<file path="src/rtl/taint_scan_pkg.sv">
// rtl/taint_scan_pkg.sv - shared types, constants and helpers for the taint-sum scanner
//
// Purpose : scan FSM state encoding, overrun counter width and the index-width
//           helper used by the scanner top and its log interface.
// Ports   : none (package).

package taint_scan_pkg;

  typedef enum logic [2:0] {
    IDLE = 3'd0,
    SNAP = 3'd1,
    SCAN = 3'd2,
    EMIT = 3'd3,
    DONE = 3'd4
  } scan_state_t;

  localparam int OVERRUN_W = 8;

  // Width of a source index; at least one bit even for tiny source counts.
  function automatic int idx_w(input int n);
    return (n < 2) ? 1 : $clog2(n);
  endfunction

endpackage

</file>
<file path="src/rtl/taint_sum_scanner_if.sv">
// rtl/taint_sum_scanner_if.sv - valid/ready log record port of the taint-sum scanner
//
// Purpose : one record per reportable source, held until the logger accepts it.
// Signals : out_valid  record valid            (master -> slave)
//           out_ready  logger accepts record   (slave -> master)
//           out_src    source index            (master -> slave)
//           out_sum    snapshot sum of source  (master -> slave)
//           out_epoch  scan epoch of record    (master -> slave)
// Modports: master = scanner side, slave = logger side.

interface taint_sum_scanner_if
  import taint_scan_pkg::*;
#(
  parameter int N_SRC   = 8,
  parameter int SUM_W   = 8,
  parameter int EPOCH_W = 16
) ();

  localparam int IDX_W = idx_w(N_SRC);

  logic               out_valid;
  logic               out_ready;
  logic [IDX_W-1:0]   out_src;
  logic [SUM_W-1:0]   out_sum;
  logic [EPOCH_W-1:0] out_epoch;

  modport master (
    output out_valid,
    output out_src,
    output out_sum,
    output out_epoch,
    input  out_ready
  );

  modport slave (
    input  out_valid,
    input  out_src,
    input  out_sum,
    input  out_epoch,
    output out_ready
  );

endinterface

</file>
<file path="src/rtl/taint_scan_timer.sv">
// rtl/taint_scan_timer.sv - period counter producing the scan tick
//
// Purpose : raises a one-cycle registered tick every `period` cycles while
//           enable is high; the first tick appears exactly `period` cycles
//           after enable rises. period == 0 ticks every enabled cycle.
// Ports   : pos_clk   in   clock, rising edge
//           pos_arst  in   reset, asynchronous, active-high
//           enable    in   run the counter; low holds it at period-1
//           period    in   tick interval in cycles
//           tick      out  registered tick pulse

module taint_scan_timer #(
  parameter int PERIOD_W = 16
) (
  input  logic                pos_clk,
  input  logic                pos_arst,
  input  logic                enable,
  input  logic [PERIOD_W-1:0] period,
  output logic                tick
);

  localparam logic [PERIOD_W-1:0] ONE = PERIOD_W'(1);

  logic [PERIOD_W-1:0] cnt;
  logic [PERIOD_W-1:0] reload;
  logic [PERIOD_W-1:0] cur;
  logic                en_q;

  assign reload = period - ONE;
  // On the first enabled cycle the stored count may be stale (reset, or a
  // period change while disabled), so the live reload value is used instead.
  assign cur    = en_q ? cnt : reload;

  always_ff @(posedge pos_clk or posedge pos_arst) begin
    if (pos_arst) begin
      cnt  <= '0;
      en_q <= 1'b0;
      tick <= 1'b0;
    end else begin
      en_q <= enable;
      if (!enable) begin
        cnt  <= reload;
        tick <= 1'b0;
      end else if (period == '0) begin
        cnt  <= '0;
        tick <= 1'b1;
      end else if (cur == '0) begin
        cnt  <= reload;
        tick <= 1'b1;
      end else begin
        cnt  <= cur - ONE;
        tick <= 1'b0;
      end
    end
  end

endmodule

</file>
<file path="src/rtl/taint_sum_scanner.sv">
// rtl/taint_sum_scanner.sv - periodic snapshot-and-scan readout of taint_sum cells
//
// Purpose : every period cycles snapshot all source sums, then walk the sources
//           one by one and emit a log record for each reportable source.
//           Observes only; never drives tracked logic.
// Build   : TAINT_SCAN_DELTA_EN defined -> a source is reportable when its
//           snapshot differs from the previous completed scan (drops to zero
//           included); undefined -> reportable when nonzero.
// Ports   : pos_clk    in   clock, rising edge
//           pos_arst   in   reset, asynchronous, active-high
//           enable     in   allow new scans
//           period     in   scan interval in cycles; 0 = back-to-back
//           src_sum    in   source i at [i*SUM_W +: SUM_W]
//           log        if   master side of the record port
//           scan_busy  out  scan in progress
//           scan_done  out  one-cycle pulse at end of scan
//           total_sum  out  sum of all snapshot values of the last completed scan
//           overrun    out  saturating count of ticks lost while busy

module taint_sum_scanner
  import taint_scan_pkg::*;
#(
  parameter int N_SRC    = 8,
  parameter int SUM_W    = 8,
  parameter int PERIOD_W = 16,
  parameter int EPOCH_W  = 16
) (
  input  logic                        pos_clk,
  input  logic                        pos_arst,
  input  logic                        enable,
  input  logic [PERIOD_W-1:0]         period,
  input  logic [N_SRC*SUM_W-1:0]      src_sum,
  taint_sum_scanner_if.master         log,
  output logic                        scan_busy,
  output logic                        scan_done,
  output logic [SUM_W+idx_w(N_SRC):0] total_sum,
  output logic [OVERRUN_W-1:0]        overrun
);

  localparam int IDX_W = idx_w(N_SRC);
  localparam int ACC_W = SUM_W + IDX_W + 1;

  localparam logic [IDX_W-1:0]     LAST_IDX  = IDX_W'(N_SRC - 1);
  localparam logic [IDX_W-1:0]     IDX_ONE   = IDX_W'(1);
  localparam logic [EPOCH_W-1:0]   EPOCH_ONE = EPOCH_W'(1);
  localparam logic [OVERRUN_W-1:0] OVR_ONE   = OVERRUN_W'(1);

  logic tick;

  taint_scan_timer #(
    .PERIOD_W (PERIOD_W)
  ) u_timer (
    .pos_clk  (pos_clk),
    .pos_arst (pos_arst),
    .enable   (enable),
    .period   (period),
    .tick     (tick)
  );

  scan_state_t        state;
  logic [IDX_W-1:0]   idx;
  logic [ACC_W-1:0]   acc;
  logic [EPOCH_W-1:0] epoch;

  logic               valid_q;
  logic [IDX_W-1:0]   src_q;
  logic [SUM_W-1:0]   sum_q;
  logic [EPOCH_W-1:0] rec_epoch_q;

  logic [SUM_W-1:0]   snap  [N_SRC];
  logic [SUM_W-1:0]   clean [N_SRC];
`ifdef TAINT_SCAN_DELTA_EN
  logic [SUM_W-1:0]   prev  [N_SRC];
`endif

  logic req;
  logic back_to_back;
  logic reportable;
  logic last_src;

  // The timer's tick is one cycle old; qualifying it with the live enable
  // keeps a scan request or overrun count from outliving enable.
  assign req          = tick & enable;
  assign back_to_back = (period == '0);
  assign last_src     = (idx == LAST_IDX);

  // Unknown bits from uninstrumented cells read as 0, matching the cells' own
  // convention for untainted state.
  always_comb begin
    for (int i = 0; i < N_SRC; i++) begin
      for (int b = 0; b < SUM_W; b++) begin
        clean[i][b] = (src_sum[i*SUM_W + b] === 1'b1);
      end
    end
  end

  always_comb begin
`ifdef TAINT_SCAN_DELTA_EN
    reportable = (snap[idx] != prev[idx]);
`else
    reportable = (snap[idx] != '0);
`endif
  end

  assign log.out_valid = valid_q;
  assign log.out_src   = src_q;
  assign log.out_sum   = sum_q;
  assign log.out_epoch = rec_epoch_q;
  assign scan_busy     = (state != IDLE);

  always_ff @(posedge pos_clk or posedge pos_arst) begin
    if (pos_arst) begin
      state       <= IDLE;
      idx         <= '0;
      acc         <= '0;
      epoch       <= '0;
      valid_q     <= 1'b0;
      src_q       <= '0;
      sum_q       <= '0;
      rec_epoch_q <= '0;
      scan_done   <= 1'b0;
      total_sum   <= '0;
      overrun     <= '0;
      for (int i = 0; i < N_SRC; i++) begin
        snap[i] <= '0;
`ifdef TAINT_SCAN_DELTA_EN
        prev[i] <= '0;
`endif
      end
    end else begin
      scan_done <= 1'b0;

      // In back-to-back mode a request is present every cycle by design, so
      // nothing is lost while busy and the counter stays put.
      if (req && (state != IDLE) && !back_to_back && (overrun != '1)) begin
        overrun <= overrun + OVR_ONE;
      end

      case (state)
        IDLE: begin
          if (req) begin
            state <= SNAP;
          end
        end

        SNAP: begin
          for (int i = 0; i < N_SRC; i++) begin
            snap[i] <= clean[i];
          end
          idx   <= '0;
          acc   <= '0;
          state <= SCAN;
        end

        SCAN: begin
          acc <= acc + ACC_W'(snap[idx]);
          if (reportable) begin
            valid_q     <= 1'b1;
            src_q       <= idx;
            sum_q       <= snap[idx];
            rec_epoch_q <= epoch;
            state       <= EMIT;
          end else if (last_src) begin
            scan_done <= 1'b1;
            state     <= DONE;
          end else begin
            idx <= idx + IDX_ONE;
          end
        end

        EMIT: begin
          if (log.out_ready) begin
            valid_q <= 1'b0;
            if (last_src) begin
              scan_done <= 1'b1;
              state     <= DONE;
            end else begin
              idx   <= idx + IDX_ONE;
              state <= SCAN;
            end
          end
        end

        DONE: begin
          total_sum <= acc;
          epoch     <= epoch + EPOCH_ONE;
`ifdef TAINT_SCAN_DELTA_EN
          for (int i = 0; i < N_SRC; i++) begin
            prev[i] <= snap[i];
          end
`endif
          // Back-to-back scans chain straight into the next snapshot.
          state <= (enable && back_to_back) ? SNAP : IDLE;
        end

        default: begin
          state <= IDLE;
        end
      endcase
    end
  end

endmodule
</file>
<file path="src/flat_wrapper.sv">
// flat-port wrapper written by rule: the top's interface ports become plain ports
module taint_sum_scanner_flat import taint_scan_pkg::*;
#(
  parameter int N_SRC    = 8,
  parameter int SUM_W    = 8,
  parameter int PERIOD_W = 16,
  parameter int EPOCH_W  = 16
)
  (pos_clk, pos_arst, enable, period, src_sum, scan_busy, scan_done, total_sum, overrun, log_out_valid, log_out_src, log_out_sum, log_out_epoch, log_out_ready);
  taint_sum_scanner_if #(.N_SRC(N_SRC), .SUM_W(SUM_W), .EPOCH_W(EPOCH_W)) log_i ();
  input  logic pos_clk;
  input  logic pos_arst;
  input  logic enable;
  input  logic [PERIOD_W-1:0] period;
  input  logic [N_SRC*SUM_W-1:0] src_sum;
  output logic scan_busy;
  output logic scan_done;
  output logic [SUM_W+idx_w(N_SRC):0] total_sum;
  output logic [OVERRUN_W-1:0] overrun;
  output wire logic [$bits(log_i.out_valid)-1:0] log_out_valid;
  output wire logic [$bits(log_i.out_src)-1:0] log_out_src;
  output wire logic [$bits(log_i.out_sum)-1:0] log_out_sum;
  output wire logic [$bits(log_i.out_epoch)-1:0] log_out_epoch;
  input wire logic [$bits(log_i.out_ready)-1:0] log_out_ready;
  assign log_out_valid = log_i.out_valid;
  assign log_out_src = log_i.out_src;
  assign log_out_sum = log_i.out_sum;
  assign log_out_epoch = log_i.out_epoch;
  assign log_i.out_ready = log_out_ready;
  taint_sum_scanner #(.N_SRC(N_SRC), .SUM_W(SUM_W), .PERIOD_W(PERIOD_W), .EPOCH_W(EPOCH_W)) u_core (.pos_clk(pos_clk), .pos_arst(pos_arst), .enable(enable), .period(period), .src_sum(src_sum), .log(log_i), .scan_busy(scan_busy), .scan_done(scan_done), .total_sum(total_sum), .overrun(overrun));
endmodule
</file>
<file path="config.mk">
export PLATFORM = ihp-sg13g2
export DESIGN_NAME = taint_sum_scanner_flat
export DESIGN_NICKNAME = d
export VERILOG_FILES = /design/src/rtl/taint_scan_pkg.sv /design/src/rtl/taint_sum_scanner_if.sv /design/src/rtl/taint_scan_timer.sv /design/src/rtl/taint_sum_scanner.sv /design/src/flat_wrapper.sv
export SDC_FILE = /design/constraint.sdc
export NUM_CORES = 1
export LEC_CHECK = 0
export BUFFER_PORTS_ARGS = -buffer_cell sg13g2_buf_4
export CAP_MARGIN = 30
export CORE_MARGIN = 20
export CORE_UTILIZATION = 52
export DETAILED_ROUTE_END_ITERATION = 16
export GPL_TIMING_DRIVEN = 0
export HOLD_SLACK_MARGIN = 0.12
export PLACE_DENSITY_LB_ADDON = 0.08
export SYNTH_ARGS = -nofsm -noshare
export SYNTH_HDL_FRONTEND = slang
export SYNTH_SLANG_ARGS = --single-unit
export TNS_END_PERCENT = 20
</file>
<file path="constraint.sdc">
create_clock -name pos_clk -period 3.5 [get_ports pos_clk]
set_input_delay 0.35 -clock pos_clk [delete_from_list [all_inputs] [get_ports pos_clk]]
set_output_delay 0.35 -clock pos_clk [all_outputs]
set_load 0.005 [all_outputs]
</file>
Yosys cells after proc, flatten, opt, wreduce, memory -nomap -nowiden
Index checks and enable logic that the tools add are counted.
Widths: inputs -> output; s select.
{"block": "totals", "inputBits": 84, "elab_cells": 152, "ff_bits": 165}
{"block": "classes", "n_bitwise": 2, "n_mux": 29, "reduce_logical": 17, "magnitude_cmp": 1, "addsub": 6, "n_eq_ne": 75}
{"cell": "$eqx 1x1->1 const B", "n": 64}
{"cell": "$mux 16", "n": 4}
{"cell": "$logic_not 16->1", "n": 2}
{"cell": "$sub 16x1->16 const B", "n": 2}
{"cell": "$bmux 8 s3", "n": 1}
{"cell": "$mux 3", "n": 8}
{"cell": "$pmux 12 s2", "n": 1}
{"cell": "$add 16x1->16 const B", "n": 1}
{"cell": "$mux 8", "n": 2}
{"cell": "$pmux 3 s5", "n": 1}
{"cell": "$add 12x8->12", "n": 1}
{"cell": "$mux 1", "n": 9}
{"cell": "$pmux 3 s3", "n": 1}
{"cell": "$reduce_and 3->1", "n": 3}
{"cell": "$add 8x1->8 const B", "n": 1}
{"cell": "$ne 8x8->1 const B", "n": 1}
{"cell": "$reduce_bool 8->1", "n": 1}
{"cell": "$eq 3x2->1 const B", "n": 2}
{"cell": "$eq 3x3->1 const B", "n": 2}
{"cell": "$reduce_bool 3->1", "n": 2}
{"cell": "$ge 4x4->1 const B", "n": 1}
{"cell": "$logic_and 1x1->1", "n": 4}
{"cell": "$ne 2x1->1 const B", "n": 2}
{"cell": "$ne 2x2->1 const B", "n": 2}
{"cell": "other kinds (10)", "n": 12}

Longest topological paths before layout
Gate-level depths: netlist of the first run.
{"block": "depth", "word_depth": 7, "mapped_depth": 15}

Hierarchy
Synthesis of the first run repeated with hierarchy kept, for this count alone.
{"block": "hier_totals", "cells_unflattened": 788, "hier_area_um2": 15566.9}
{"mod": "taint_sum_scanner", "seq_area_each_um2": 7201.4, "area_per_inst_um2": 12413.9, "cells_per_inst": 552, "instances": 1}
{"mod": "taint_scan_timer", "seq_area_each_um2": 881.8, "area_per_inst_um2": 3152.9, "cells_per_inst": 236, "instances": 1}

Worst setup path after synthesis of the first run
No wires, ideal clock.
{"block": "synth_timing", "path_type": "input to register", "from": "in period[1]", "to": "reg u_core.u_timer.cnt[0]", "arrival_ps": 2088, "cell_stages": 12, "path_slack_ps": 1293, "required_ps": 3381, "cell_sequence": "buf_4 -> nor4_2 -> and4_1 -> xnor2_1 -> a21oi_2 -> nor4_2 -> and4_1 -> nand4_1 -> o21ai_1 -> buf_2 -> a21oi_2 -> a21o_1"}
{"block": "synth_via", "elab_chain_cells": 6, "elab_cells_between_ends": 7, "classes_between": "1 x add/sub; 4 x mux; 2 x reduce/logical"}
{"element": "start, declared", "line_no": "flat_wrapper.sv:14", "text": "input logic [PERIOD_W-1:0] period;"}
{"element": "$sub 16x1->16", "line_no": "taint_scan_timer.sv:29", "text": "assign reload = period - ONE;"}
{"element": "$mux 16", "line_no": "taint_scan_timer.sv:32", "text": "assign cur = en_q ? cnt : reload;"}
{"element": "$logic_not 16->1", "line_no": "taint_scan_timer.sv:47", "text": "end else if (cur == '0) begin"}
{"element": "$mux 16", "line_no": "taint_scan_timer.sv:47"}
{"element": "$mux 16 *", "line_no": "taint_scan_timer.sv:44", "text": "end else if (period == '0) begin"}
{"element": "$mux 16 *", "line_no": "taint_scan_timer.sv:41", "text": "if (!enable) begin"}
{"element": "end signal, assigned", "line_no": "taint_scan_timer.sv:42", "text": "cnt <= reload;"}
{"element": "end signal, assigned", "line_no": "taint_scan_timer.sv:48", "text": "cnt <= reload;"}
{"element": "end signal, assigned", "line_no": "taint_scan_timer.sv:51", "text": "cnt <= cur - ONE;"}
{"element": "end, declared", "line_no": "taint_scan_timer.sv:24", "text": "logic [PERIOD_W-1:0] cnt;"}
Mark *: on every way between the ends. The rest lies on a longest branch, timed or not.
A chain may end at the register's enable or synchronous reset.

Worst setup path in the final report of the first run
{"block": "layout_timing", "from": "reg u_core.idx[0]", "to": "reg u_core.sum_q[1], in the netlist u_core.log.out_sum[1]"}
{"block": "layout_via", "elab_chain_cells": 6}
{"element": "start, declared", "line_no": "taint_sum_scanner.sv:61", "text": "logic [IDX_W-1:0] idx;"}
{"element": "start signal, assigned", "line_no": "taint_sum_scanner.sv:167", "text": "idx <= idx + IDX_ONE;"}
{"element": "start signal, assigned", "line_no": "taint_sum_scanner.sv:178", "text": "idx <= idx + IDX_ONE;"}
{"element": "$not 3->4 (not written as such) *", "line_no": "taint_sum_scanner.sv:101, taint_sum_scanner.sv:160"}
{"element": "$bmux 8 s3 *", "line_no": "taint_sum_scanner.sv:101, taint_sum_scanner.sv:160"}
{"element": "$mux 8 (not written as such) * (2 in series)", "line_no": "taint_sum_scanner.sv:101, taint_sum_scanner.sv:160"}
{"element": "$reduce_bool 8->1", "line_no": "taint_sum_scanner.sv:101", "text": "reportable = (snap[idx] != '0);"}
{"element": "$reduce_and 2->1 (no source line)"}
{"element": "end signal, assigned", "line_no": "taint_sum_scanner.sv:160", "text": "sum_q <= snap[idx];"}
{"element": "end, declared", "line_no": "taint_sum_scanner.sv:67", "text": "logic [SUM_W-1:0] sum_q;"}
Mark *: on every way between the ends. The rest lies on a longest branch, timed or not. The select of a mux whose other input is x is not followed.

==> flow_metrics.py, run 1 <==
metrics = {
    "routing": {
        "first_pass_iters": 4,
        "wirelength_um": 30000,
        "vias_per_cell": 6.31,
        "vias": 6176,
        "drt_iter0_markers": 344,
        "drc": 0,
        "ant_nets": 0,
        "wl_per_cell_um": 30.7,
    },
    "clock_tree": {
        "path_clk_slew_ns": 0.03,
        "cts_tree": "done",
        "ctsHoldBuffers": 1,
        "post-cts-setup-buffers": 0,
        "cts_htree_levels": 5,
        "cts-root-buf": "buf_8",
        "clockBufferDepth": 3,
        "postCtsResizedCells": 0,
        "cts_buffers": 49,
        "clock-sinks": 165,
        "clock_latency_ns": 0.38,
    },
    "cells_and_area": {
        "num-nets-final": 1060,
        "synthToLayoutAreaGrowth_pct": 26.9,
        "diodes": 0,
        "drive_gt1_share_pct": 21.1,
        "n_fill_cell": 1260,
        "finalNonFillerCells": 979,
        "fin_area_um2": 18900,
    },
    "yosys": {
        "muxShareOfSynthArea_pct": 17.5,
        "synth_comb_area_leader": "multiplexers",
        "synthCells": 725,
        "synth_top_cells_by_area": "dfrbpq_1, mux2_1, mux4_1, xnor2_1, o21ai_1",
        "synth_warnings": 1,
        "synth.distinct_cells": 34,
        "synth.cell_area_um2": 14900,
        "yosys_register_bits": 165,
        "synth_common_cells": "dfrbpq_1, mux2_1, nand2_1, o21ai_1, nor2_1",
        "yosysTopAreaCell": "dfrbpq_1",
        "syn_avg_cell_area_um2": 20.6,
        "netlist.area_leader.share_pct": 54.2,
        "synth_compound_area_share_pct": 7.11,
        "synthFlopType": "dfrbpq_1",
        "seq_area_frac_synth_pct": 54.2,
        "synth-simple-area-share_pct": 12.3,
        "synthXorXnorAreaFrac_pct": 4.58,
        "syn_nets": 809,
        "synthMostInstantiatedCell": "dfrbpq_1",
    },
    "placed_design": {
        "routabilityCongestion": 0.555,
        "port_buffers": 130,
        "hpwl_um": 23500,
        "dpl_cell_area_um2": 17200,
        "dpl_worst_slack_ns": 0.337,
        "dp_cells": 916,
    },
    "power": {
        "p_per_area_nw_per_um2": 412,
        "power_switching_mw": 1.90,
        "p_int_mw": 5.89,
        "p_leak_nw": 739,
        "max-vdd-ir-drop_mv": 8.53,
        "sw_frac_of_total_pct": 24.4,
        "p_clk_share_pct": 25.3,
        "combPwrFrac_pct": 29.4,
        "seq_power_share_pct": 45.3,
    },
    "global_route": {
        "antenna_found_initial": 0,
        "grt_usage_pct": 9.18,
        "first_global_vias": 6622,
        "grt.overflow.total": 0,
        "grt_start_max_net_pins": 17,
        "grt_pass1_wl_um": 46700,
    },
    "timing": {
        "rsz0062_at_grt": "false",
        "slew_violations": 0,
        "fmax_ghz": 0.316,
        "fin_ws_ns": 0.336,
        "skew_ns": 0.0193,
        "fin_crit_sh_pct": 90.4,
        "min_period_ns": 3.16,
        "slew_headroom_pct": 82.1,
        "finalSetupViolCount": 0,
        "drv_fanout": 1,
        "worst_slew_pin_slew_ns": 0.450,
        "hold_viol_final": 0,
        "holdWs_ns": 0.167,
    },
    "floorplan": {
        "die_h_um": 209,
        "io_pins": 134,
        "rows": 44,
        "tap_cells": 0,
        "core_um2": 28100,
        "dieArea_um2": 43800,
        "start_util_pct": 53.0,
        "die_x_um": 209,
    },
    "worst_hold_path": {
        "hp-class": "in2reg",
    },
    "outcome": {
        "outcome": "finished, violations left",
        "violations": "max-fanout violations",
    },
    "run": {
        "cap_violations": 0,
    },
    "worst_setup_path": {
        "critPathMaxFanout": 8,
        "max_stage_delay_ns": 0.36,
        "cpMaxStageDelayCell": "buf_1",
        "path_cells": "buf_4 -> buf_8 -> buf_1 -> buf_2 -> buf_1 -> mux4_1 -> mux2_1 -> nor4_1 -> nand3_1 -> and2_1 -> buf_1 -> buf_1 -> buf_1 -> mux2_1",
        "required_ns": 3.75,
        "critPathKind": "reg2reg",
        "crit_path_end_kind": "flop",
        "cp_data_arrival_time_ns": 3.41,
        "cpMostUsedCell": "buf_1",
        "crit_path_start_kind": "flop",
    },
}
## cell usage in the layout (no fill, tap or decap), types with 4 or more instances in the layout
cell type	instances
a221oi_1	6
and4_1	6
o21ai_1	49
xor2_1	16
a22oi_1	17
nor2_1	43
nand4_1	13
xnor2_1	31
and2_1	14
a21oi_1	22
buf_4	133
nor2b_1	6
nand2b_1	12
mux2_1	106
buf_1	99
buf_16	16
and3_1	4
nor3_1	8
mux4_1	17
dfrbpq_1	165
or2_1	12
dlygate4sd3_1	9
nand3_1	16
a21o_1	9
inv_1	35
nand3b_1	4
nand2_1	49
buf_2	9
nor4_2	5
buf_8	36
## power by group through the flow
stage	sequential [mW]	clock, mW	combinational (mW)
2_1_floorplan	3.49	0	1.66
3_3_place_gp	3.56	0	2.11
3_5_place_dp	3.55	0	2.27
4_1_cts	3.53	1.99	2.28
5_1_grt	3.57	2.08	2.49
6_report	3.53	1.97	2.29
## per-stage QoR
step | total power [mW] | TNS, ns | utilization, %
after floorplan | 5.15 | 0 | -
final | 7.79 | 0 | 67.3
after global routing | 8.14 | 0 | 67.3
after CTS | 7.80 | 0 | 66.8
after detailed placement | 5.82 | 0 | 61.3
after global placement | 5.67 | -137.47 | 59.7
## cells by family after synthesis
kind of cell / count (synthesis)
simple gates: 200
buf+inv: 83
mux: 125
compound gates: 105
flops: 165
xor+xnor: 47
## routing by layer
metal / vias up / routed length, um / GRT usage [%]
Metal5: - / 0 / 0
Metal4: 0 / 617 / 0.121
Metal3: 116 / 13400 / 14.7
Metal2: 2864 / 16100 / 22.8
Metal1: 3196 / - / -
## final timing paths
kind,slack (ns),to,start,cells past startpoint
max in group asynchronous,2.39,u_core.log.out_epoch[11],pos_arst,6
max,0.34,u_core.log.out_sum[1],u_core.idx[0],14
min in group asynchronous,0.41,u_core.state[2],pos_arst,3
max reg2reg,0.34,u_core.log.out_sum[1],u_core.idx[0],14
min reg2reg,0.28,u_core.epoch[15],u_core.epoch[15],1
min,0.17,u_core.snap[29],src_sum[37],2
## worst max-delay path: cells and delay by family, from the launching register on
kind	cells	cell delay, ns
mux	3	0.72
buf+inv	8	1.63
simple gates	3	0.52
flops	1	0.18
## registers in the layout, indices dropped and copies added (netlist names)
signal and flops:
u_core.u_timer.tick 1, u_core.total_sum 12, u_core.log.out_src 3, u_core.overrun 8
u_core.epoch 16, u_core.u_timer.cnt 16, u_core.u_timer.en_q 1, u_core.acc 12
u_core.state 3, u_core.scan_done 1, u_core.log.out_valid 1, u_core.idx 3
u_core.snap 64, u_core.log.out_epoch 16, u_core.log.out_sum 8
## layout make-up
cell class	instances	area, um^2	area share, %
flip-flops and latches	165	8080	42.7
multi-input cells	477	6180	32.7
repair buffers	200	2480	13.1
clock buffers	49	1500	7.95
plain buffers	53	472	2.49
inverters	30	163	0.864
clock inverters	5	27.2	0.144
No activity file was read; power rests on OpenSTA's default activity.
==> inputs of run 2 (changes only) <==
--- a/config.mk
+++ b/config.mk
@@ -5,11 +5,11 @@
 export SDC_FILE = /design/constraint.sdc
 export NUM_CORES = 1
 export LEC_CHECK = 0
-export BUFFER_PORTS_ARGS = -buffer_cell sg13g2_buf_4
 export CAP_MARGIN = 30
 export CORE_MARGIN = 20
-export CORE_UTILIZATION = 52
+export CORE_UTILIZATION = 60
 export DETAILED_ROUTE_END_ITERATION = 16
+export DONT_BUFFER_PORTS = 1
 export GPL_TIMING_DRIVEN = 0
 export HOLD_SLACK_MARGIN = 0.12
 export PLACE_DENSITY_LB_ADDON = 0.08
==> constraint.sdc (replaced) <==
create_clock -name pos_clk -period 3.96 [get_ports pos_clk]
set_input_delay 0.396 -clock pos_clk [delete_from_list [all_inputs] [get_ports pos_clk]]
set_output_delay 0.396 -clock pos_clk [all_outputs]
set_load 0.005 [all_outputs]
==> run 2 against run 1 <==
The run still ends with max-fanout violations unresolved. Maximum frequency shrank 0.29%. Cell count shrank 13%. Highest routed layer is now Metal5. Sequential share of layout area grew 4.8 points. Die area shrank 11%. Non-clock buffer count shrank 132. Largest power group unchanged. Critical endpoint is now u_core.log.out_sum[3]. Critical path depth is the same. Wire length shrank 5.1%. Worst setup slack gained 0.45 ns. Hold slack lost 0.016 ns. First-iteration DRC count grew 3.5%. Clock power shrank 11%.
==> flow_metrics.py, run 2 (synthesis gave the netlist of run 1 again) <==
metrics = {
    "routing": {
        "ant_nets": 0,
        "drc": 0,
        "drt_iter0_markers": 356,
        "first_pass_iters": 5,
        "vias": 5907,
        "drt-metal2-wl_um": 14500,
        "dr_wl_metal3_um": 13100,
        "wirelength_um": 28500,
        "vias_per_cell": 6.97,
        "wl_metal4_um": 879,
        "wl_per_cell_um": 33.7,
    },
    "worst_setup_path": {
        "critPathKind": "reg2reg",
        "path_cells": "buf_4 -> buf_8 -> buf_1 -> buf_2 -> buf_1 -> mux4_1 -> mux2_1 -> nor4_1 -> nand3_1 -> and2_1 -> buf_1 -> buf_1 -> buf_1 -> mux2_1",
        "crit_path_end_kind": "flop",
        "critPathMaxFanout": 8,
        "max_stage_delay_ns": 0.35,
        "required_ns": 4.21,
        "critPathTopFamily": "buffers and inverters",
        "cpMostUsedCell": "buf_1",
        "cpMaxStageDelayCell": "buf_1",
        "crit_path_start_kind": "flop",
        "cp_data_arrival_time_ns": 3.42,
        "path_buf_inv": 8,
    },
    "timing": {
        "fin_crit_sh_pct": 80.1,
        "hold_viol_final": 0,
        "min_period_ns": 3.17,
        "fin_ws_ns": 0.787,
        "holdWs_ns": 0.151,
        "slew_violations": 0,
        "rsz0062_at_grt": "false",
        "skew_ns": 0.00867,
        "worst_slew_pin_slew_ns": 0.437,
        "slew_headroom_pct": 82.6,
        "fmax_ghz": 0.315,
        "finalSetupViolCount": 0,
        "drv_fanout": 1,
    },
    "clock_tree": {
        "cts_buffers": 49,
        "cts_htree_levels": 5,
        "cts_tree": "done",
        "clock_latency_ns": 0.37,
        "clockBufferDepth": 3,
        "path_clk_slew_ns": 0.03,
        "cts-root-buf": "buf_8",
        "clock-sinks": 165,
    },
    "cells_and_area": {
        "drive_gt1_share_pct": 9.09,
        "largest_reg_flops": 64,
        "n_fill_cell": 992,
        "synthToLayoutAreaGrowth_pct": 14.1,
        "num-nets-final": 928,
        "diodes": 0,
        "final_cell_mix": "dfrbpq_1, mux2_1, buf_1",
        "largest_register": "u_core.snap",
        "final_common_cell": "dfrbpq_1",
    },
    "floorplan": {
        "rows": 40,
        "die_x_um": 198,
        "start_util_pct": 62.8,
        "io_pins": 134,
        "die_h_um": 198,
        "dieArea_um2": 39000,
        "tap_cells": 0,
        "core_um2": 23700,
    },
    "global_route": {
        "grt_start_max_net_pins": 17,
        "first_global_vias": 6036,
        "grt_usage_pct": 9.79,
        "grt.overflow.total": 0,
        "antenna_found_initial": 0,
        "grt_pass1_wl_um": 43700,
    },
    "worst_hold_path": {
        "hp-class": "in2reg",
    },
    "placed_design": {
        "dpl_worst_slack_ns": 0.794,
        "port_buffers": 0,
        "hpwl_um": 22200,
        "routabilityCongestion": 0.553,
    },
    "outcome": {
        "violations": "max-fanout violations",
        "outcome": "finished, violations left",
    },
    "run": {
        "cap_violations": 0,
    },
    "power": {
        "p_per_area_nw_per_um2": 397,
        "p_leak_nw": 552,
        "max-vdd-ir-drop_mv": 5.68,
    },
}
-- run 2: changes by cell type in the layout (fill, tap and decap cells not counted) --
cell,before,now
buf_1,99,98
buf_4,133,3
dlygate4sd3_1,9,8
-- run 2: repair_timing --
item / in CTS / in global routing
setup buffers: 0 / 0
resized for setup: 0 / 0
hold endpoints to repair: 1 / 7
hold buffers: 1 / 7
-- run 2: final timing paths --
kind / startpoint / endpoint / slack (ns) / cells after the start
worst max-delay path: u_core.idx[0] / u_core.log.out_sum[3] / 0.79 / 14
worst min-delay path: src_sum[58] / u_core.snap[2] / 0.15 / 1
worst max register to register: u_core.idx[0] / u_core.log.out_sum[3] / 0.79 / 14
worst min register to register: u_core.epoch[15] / u_core.epoch[15] / 0.28 / 1
max in group asynchronous: pos_arst / u_core.overrun[0] / 2.74 / 5
min in group asynchronous: pos_arst / u_core.u_timer.tick / 0.35 / 2
-- run 2: report_power, final --
group / total [mW] / switching (mW) / internal [mW]
logic: 1.88 / 0.923 / 0.958
registers: 3.13 / 0.183 / 2.94
clock network: 1.75 / 0.546 / 1.20
-- run 2: area by class of cell --
class,instances,area [um^2],area share (%)
sequential,165,8080,47.6
multi-input combinational,477,6180,36.4
clock buffer,49,1500,8.85
timing repair buffer,68,566,3.33
buffer,53,472,2.78
inverter,30,163,0.961
clock inverter,5,27.2,0.160
-- run 2: metrics by stage --
stage / area (um^2) / std cells / utilization [%] / setup TNS, ns / power (mW)
floorplan: 14900 / 725 / - / 0 / 4.55
global route: 17000 / 847 / 71.6 / 0 / 7.04
CTS: 16900 / 840 / 71.1 / 0 / 6.76
finish: 17000 / 847 / 71.6 / 0 / 6.76
global placement: 14900 / 725 / 62.8 / -47.10 / 4.87
detailed placement: 15300 / 785 / 64.6 / 0 / 5.01
-- run 2: worst register-to-register path: cells and delay by family (launching register included) --
| kind | cells | stage delay (ns) |
|---|---|---|
| buffers and inverters | 8 | 1.64 |
| muxes | 3 | 0.72 |
| DFF | 1 | 0.18 |
| and+or+nand+nor | 3 | 0.54 |
-- run 2: per-layer routing --
layer   vias to the layer above  track usage, %  part of all wire [%]
Metal1                     2932               -                     -
Metal5                        -               0                 0.035
Metal3                      185            16.1                    46
Metal4                        4               0                   3.1
Metal2                     2786            23.9                    51
==> inputs of run 3 (changes only) <==
--- a/config.mk
+++ b/config.mk
@@ -5,9 +5,10 @@
 export SDC_FILE = /design/constraint.sdc
 export NUM_CORES = 1
 export LEC_CHECK = 0
+export ABC_AREA = 1
 export CAP_MARGIN = 30
 export CORE_MARGIN = 20
-export CORE_UTILIZATION = 60
+export CORE_UTILIZATION = 56
 export DETAILED_ROUTE_END_ITERATION = 16
 export DONT_BUFFER_PORTS = 1
 export GPL_TIMING_DRIVEN = 0
==> constraint.sdc (replaced) <==
create_clock -name pos_clk -period 2.7 [get_ports pos_clk]
set_input_delay 0.27 -clock pos_clk [delete_from_list [all_inputs] [get_ports pos_clk]]
set_output_delay 0.27 -clock pos_clk [all_outputs]
set_load 0.005 [all_outputs]
==> run 3 against run 2 <==
The run still ends with max-fanout violations unresolved. Total power down 8.7%. Sequential power up 6.4%. First-iteration DRC count up 6.7%. Synthesized area down 1.9%.
==> flow_metrics.py, run 3 <==
metrics = {
    "outcome": {
        "outcome": "finished, violations left",
        "violations": "max-fanout violations",
    },
    "floorplan": {
        "start_util_pct": 57.1,
        "io_pins": 134,
        "dieArea_um2": 40600,
        "die_h_um": 202,
        "core_um2": 25600,
        "tap_cells": 0,
        "die_x_um": 202,
        "rows": 42,
    },
    "yosys": {
        "synthMostInstantiatedCell": "dfrbpq_1",
        "syn_avg_cell_area_um2": 16.9,
        "synth_comb_area_leader": "simple AND/OR/NAND/NOR gates",
        "netlist.area_leader.share_pct": 55.3,
        "yosys_register_bits": 165,
        "synthFlopType": "dfrbpq_1",
        "synth_common_cells": "dfrbpq_1, nand2_1, o21ai_1",
        "synth-simple-area-share_pct": 18.7,
        "synthXorXnorAreaFrac_pct": 3.78,
        "yosysTopAreaCell": "dfrbpq_1",
        "synth_compound_area_share_pct": 8.95,
        "synthCells": 863,
        "synth_warnings": 1,
        "synth.distinct_cells": 29,
        "synth_top_cells_by_area": "dfrbpq_1, mux2_1, nand2_1, o21ai_1, xnor2_1",
        "muxShareOfSynthArea_pct": 8.07,
        "seq_area_frac_synth_pct": 55.3,
        "syn_nets": 947,
        "synth.cell_area_um2": 14600,
    },
    "placed_design": {
        "routabilityCongestion": 0.545,
        "hpwl_um": 23500,
        "dpl_worst_slack_ns": -0.369,
        "port_buffers": 0,
    },
    "cells_and_area": {
        "diodes": 0,
        "largest_register": "u_core.snap",
        "final_common_cell": "dfrbpq_1",
        "final_cell_mix": "dfrbpq_1, nand2_1, inv_1",
        "largest_reg_flops": 64,
        "drive_gt1_share_pct": 9.07,
        "num-nets-final": 1140,
        "synthToLayoutAreaGrowth_pct": 22.6,
    },
    "worst_setup_path": {
        "cpMaxStageDelayCell": "dlygate4sd3_1",
        "path_buf_inv": 3,
        "cp.depth": 21,
        "required_ns": 2.94,
        "cp_data_arrival_time_ns": 2.73,
        "critPathTopFamily": "simple AND/OR/NAND/NOR gates",
        "critPathMaxFanout": 8,
        "crit_path_end_kind": "flop",
        "path_cells": "dlygate4sd3_1 -> xor2_1 -> nand2_1 -> o21ai_1 -> nand2_2 -> nor2_2 -> nand2_1 -> nor2_2 -> nand2_2 -> nor2_2 -> nand2_1 -> nor2b_2 -> nand2_1 -> nor2b_2 -> nand3_1 -> nor2b_2 -> nand2_2 -> nor2_2 -> buf_8 -> buf_2 -> a22oi_1",
        "r2r_cells": 19,
        "max_stage_delay_ns": 0.38,
        "critPathKind": "in2reg",
        "crit_path_start_kind": "primary input",
    },
    "global_route": {
        "grt_start_max_net_pins": 17,
        "grt_usage_pct": 10.6,
        "first_global_vias": 6818,
        "grt_pass1_wl_um": 48600,
        "grt.overflow.total": 0,
        "antenna_found_initial": 0,
    },
    "worst_hold_path": {
        "hp-class": "in2reg",
        "hold_path_depth": 4,
    },
    "clock_tree": {
        "cts_buffers": 49,
        "cts-root-buf": "buf_8",
        "path_clk_slew_ns": 0.03,
        "clockBufferDepth": 3,
        "cts_tree": "done",
        "cts_htree_levels": 5,
        "clock_latency_ns": 0.37,
        "clock-sinks": 165,
    },
    "routing": {
        "drt-metal2-wl_um": 17000,
        "drt_iter0_markers": 380,
        "dr_wl_metal3_um": 13600,
        "wl_metal4_um": 1270,
        "vias_per_cell": 6.28,
        "wl_per_cell_um": 30.2,
        "first_pass_iters": 4,
        "wirelength_um": 32000,
        "drc": 0,
        "vias": 6655,
        "ant_nets": 0,
    },
    "timing": {
        "fmax_ghz": 0.402,
        "slew_headroom_pct": 86.3,
        "hold_viol_final": 0,
        "min_period_ns": 2.49,
        "fin_ws_ns": 0.211,
        "fin_crit_sh_pct": 92.2,
        "drv_fanout": 1,
        "finalSetupViolCount": 0,
        "finalSetupTns_ns": 0,
        "worst_slew_pin_slew_ns": 0.343,
        "slew_violations": 0,
        "skew_ns": 0.00807,
    },
    "power": {
        "max-vdd-ir-drop_mv": 9.05,
        "p_per_area_nw_per_um2": 344,
        "p_leak_nw": 614,
    },
    "run": {
        "cap_violations": 0,
    },
}
-- run 3: cell families (layout without fill, tap and decap cells) --
group,after synthesis,after routing
compound gates,139,139
flops,165,165
simple gates,336,336
mux,65,65
xor+xnor,38,38
buf+inv,120,316
-- run 3: path summary, 6_finish.rpt --
check / from / end / slack, ns
min in group asynchronous: pos_arst / u_core.log.out_epoch[9] / 0.37
max: period[0] / u_core.u_timer.cnt[7] / 0.21
min reg2reg: u_core.epoch[15] / u_core.epoch[15] / 0.28
max reg2reg: u_core.idx[1] / u_core.log.out_epoch[13] / 0.22
max in group asynchronous: pos_arst / u_core.snap[16] / 1.65
min: period[8] / u_core.u_timer.cnt[8] / 0.14
-- run 3: timing repair --
| action | in CTS | in global routing |
|---|---|---|
| endpoints found under the hold margin | 78 | 0 |
| resized for setup | 9 | 13 |
| endpoints found under the setup margin | 31 | 40 |
| setup buffers | 1 | 6 |
| hold buffers | 75 | 0 |
| pin swaps | 0 | 1 |
| gates cloned | 0 | 0 |
-- run 3: per-stage QoR --
stage	power (mW)	instance area, um^2	hold WS [ns]	utilization, %	instances
after floorplan	3.49	14600	0.260	-	863
after global placement	3.52	14600	0.273	57.1	863
after detailed placement	3.53	15100	0.279	58.8	925
after CTS	6.15	17800	0.122	69.7	1055
after global routing	6.31	17900	0.120	69.9	1059
final	6.16	17900	0.136	69.9	1059
-- run 3: layout make-up --
cell class / count / area [um^2]
clock inverter: 5 / 27.2
sequential: 165 / 8090
clock buffer: 49 / 1500
fill: 1148 / 7700
multi-input combinational: 578 / 5790
inverter: 84 / 466
buffer: 34 / 276
timing repair buffer: 144 / 1750
-- run 3: power by group --
group          total (mW)  internal, mW  switching (mW)
Clock                2.58          1.76           0.820
Sequential           3.33          3.32         0.00877
Combinational       0.249         0.121           0.129
Total                6.16          5.21           0.957
-- run 3: worst min-delay path: stages --
cell	delay [ns]
nand2_1	0.03
nand2_1	0.07
o21ai_1	0.06
o21ai_1	0.04
-- run 3: metal layers --
metal | vias to the layer above | part of all wire (%) | global-route usage [%]
Metal5 | - | 0.22 | 0
Metal4 | 10 | 4.0 | 0.320
Metal3 | 205 | 43 | 16.3
Metal2 | 3085 | 53 | 26.9
Metal1 | 3355 | - | -
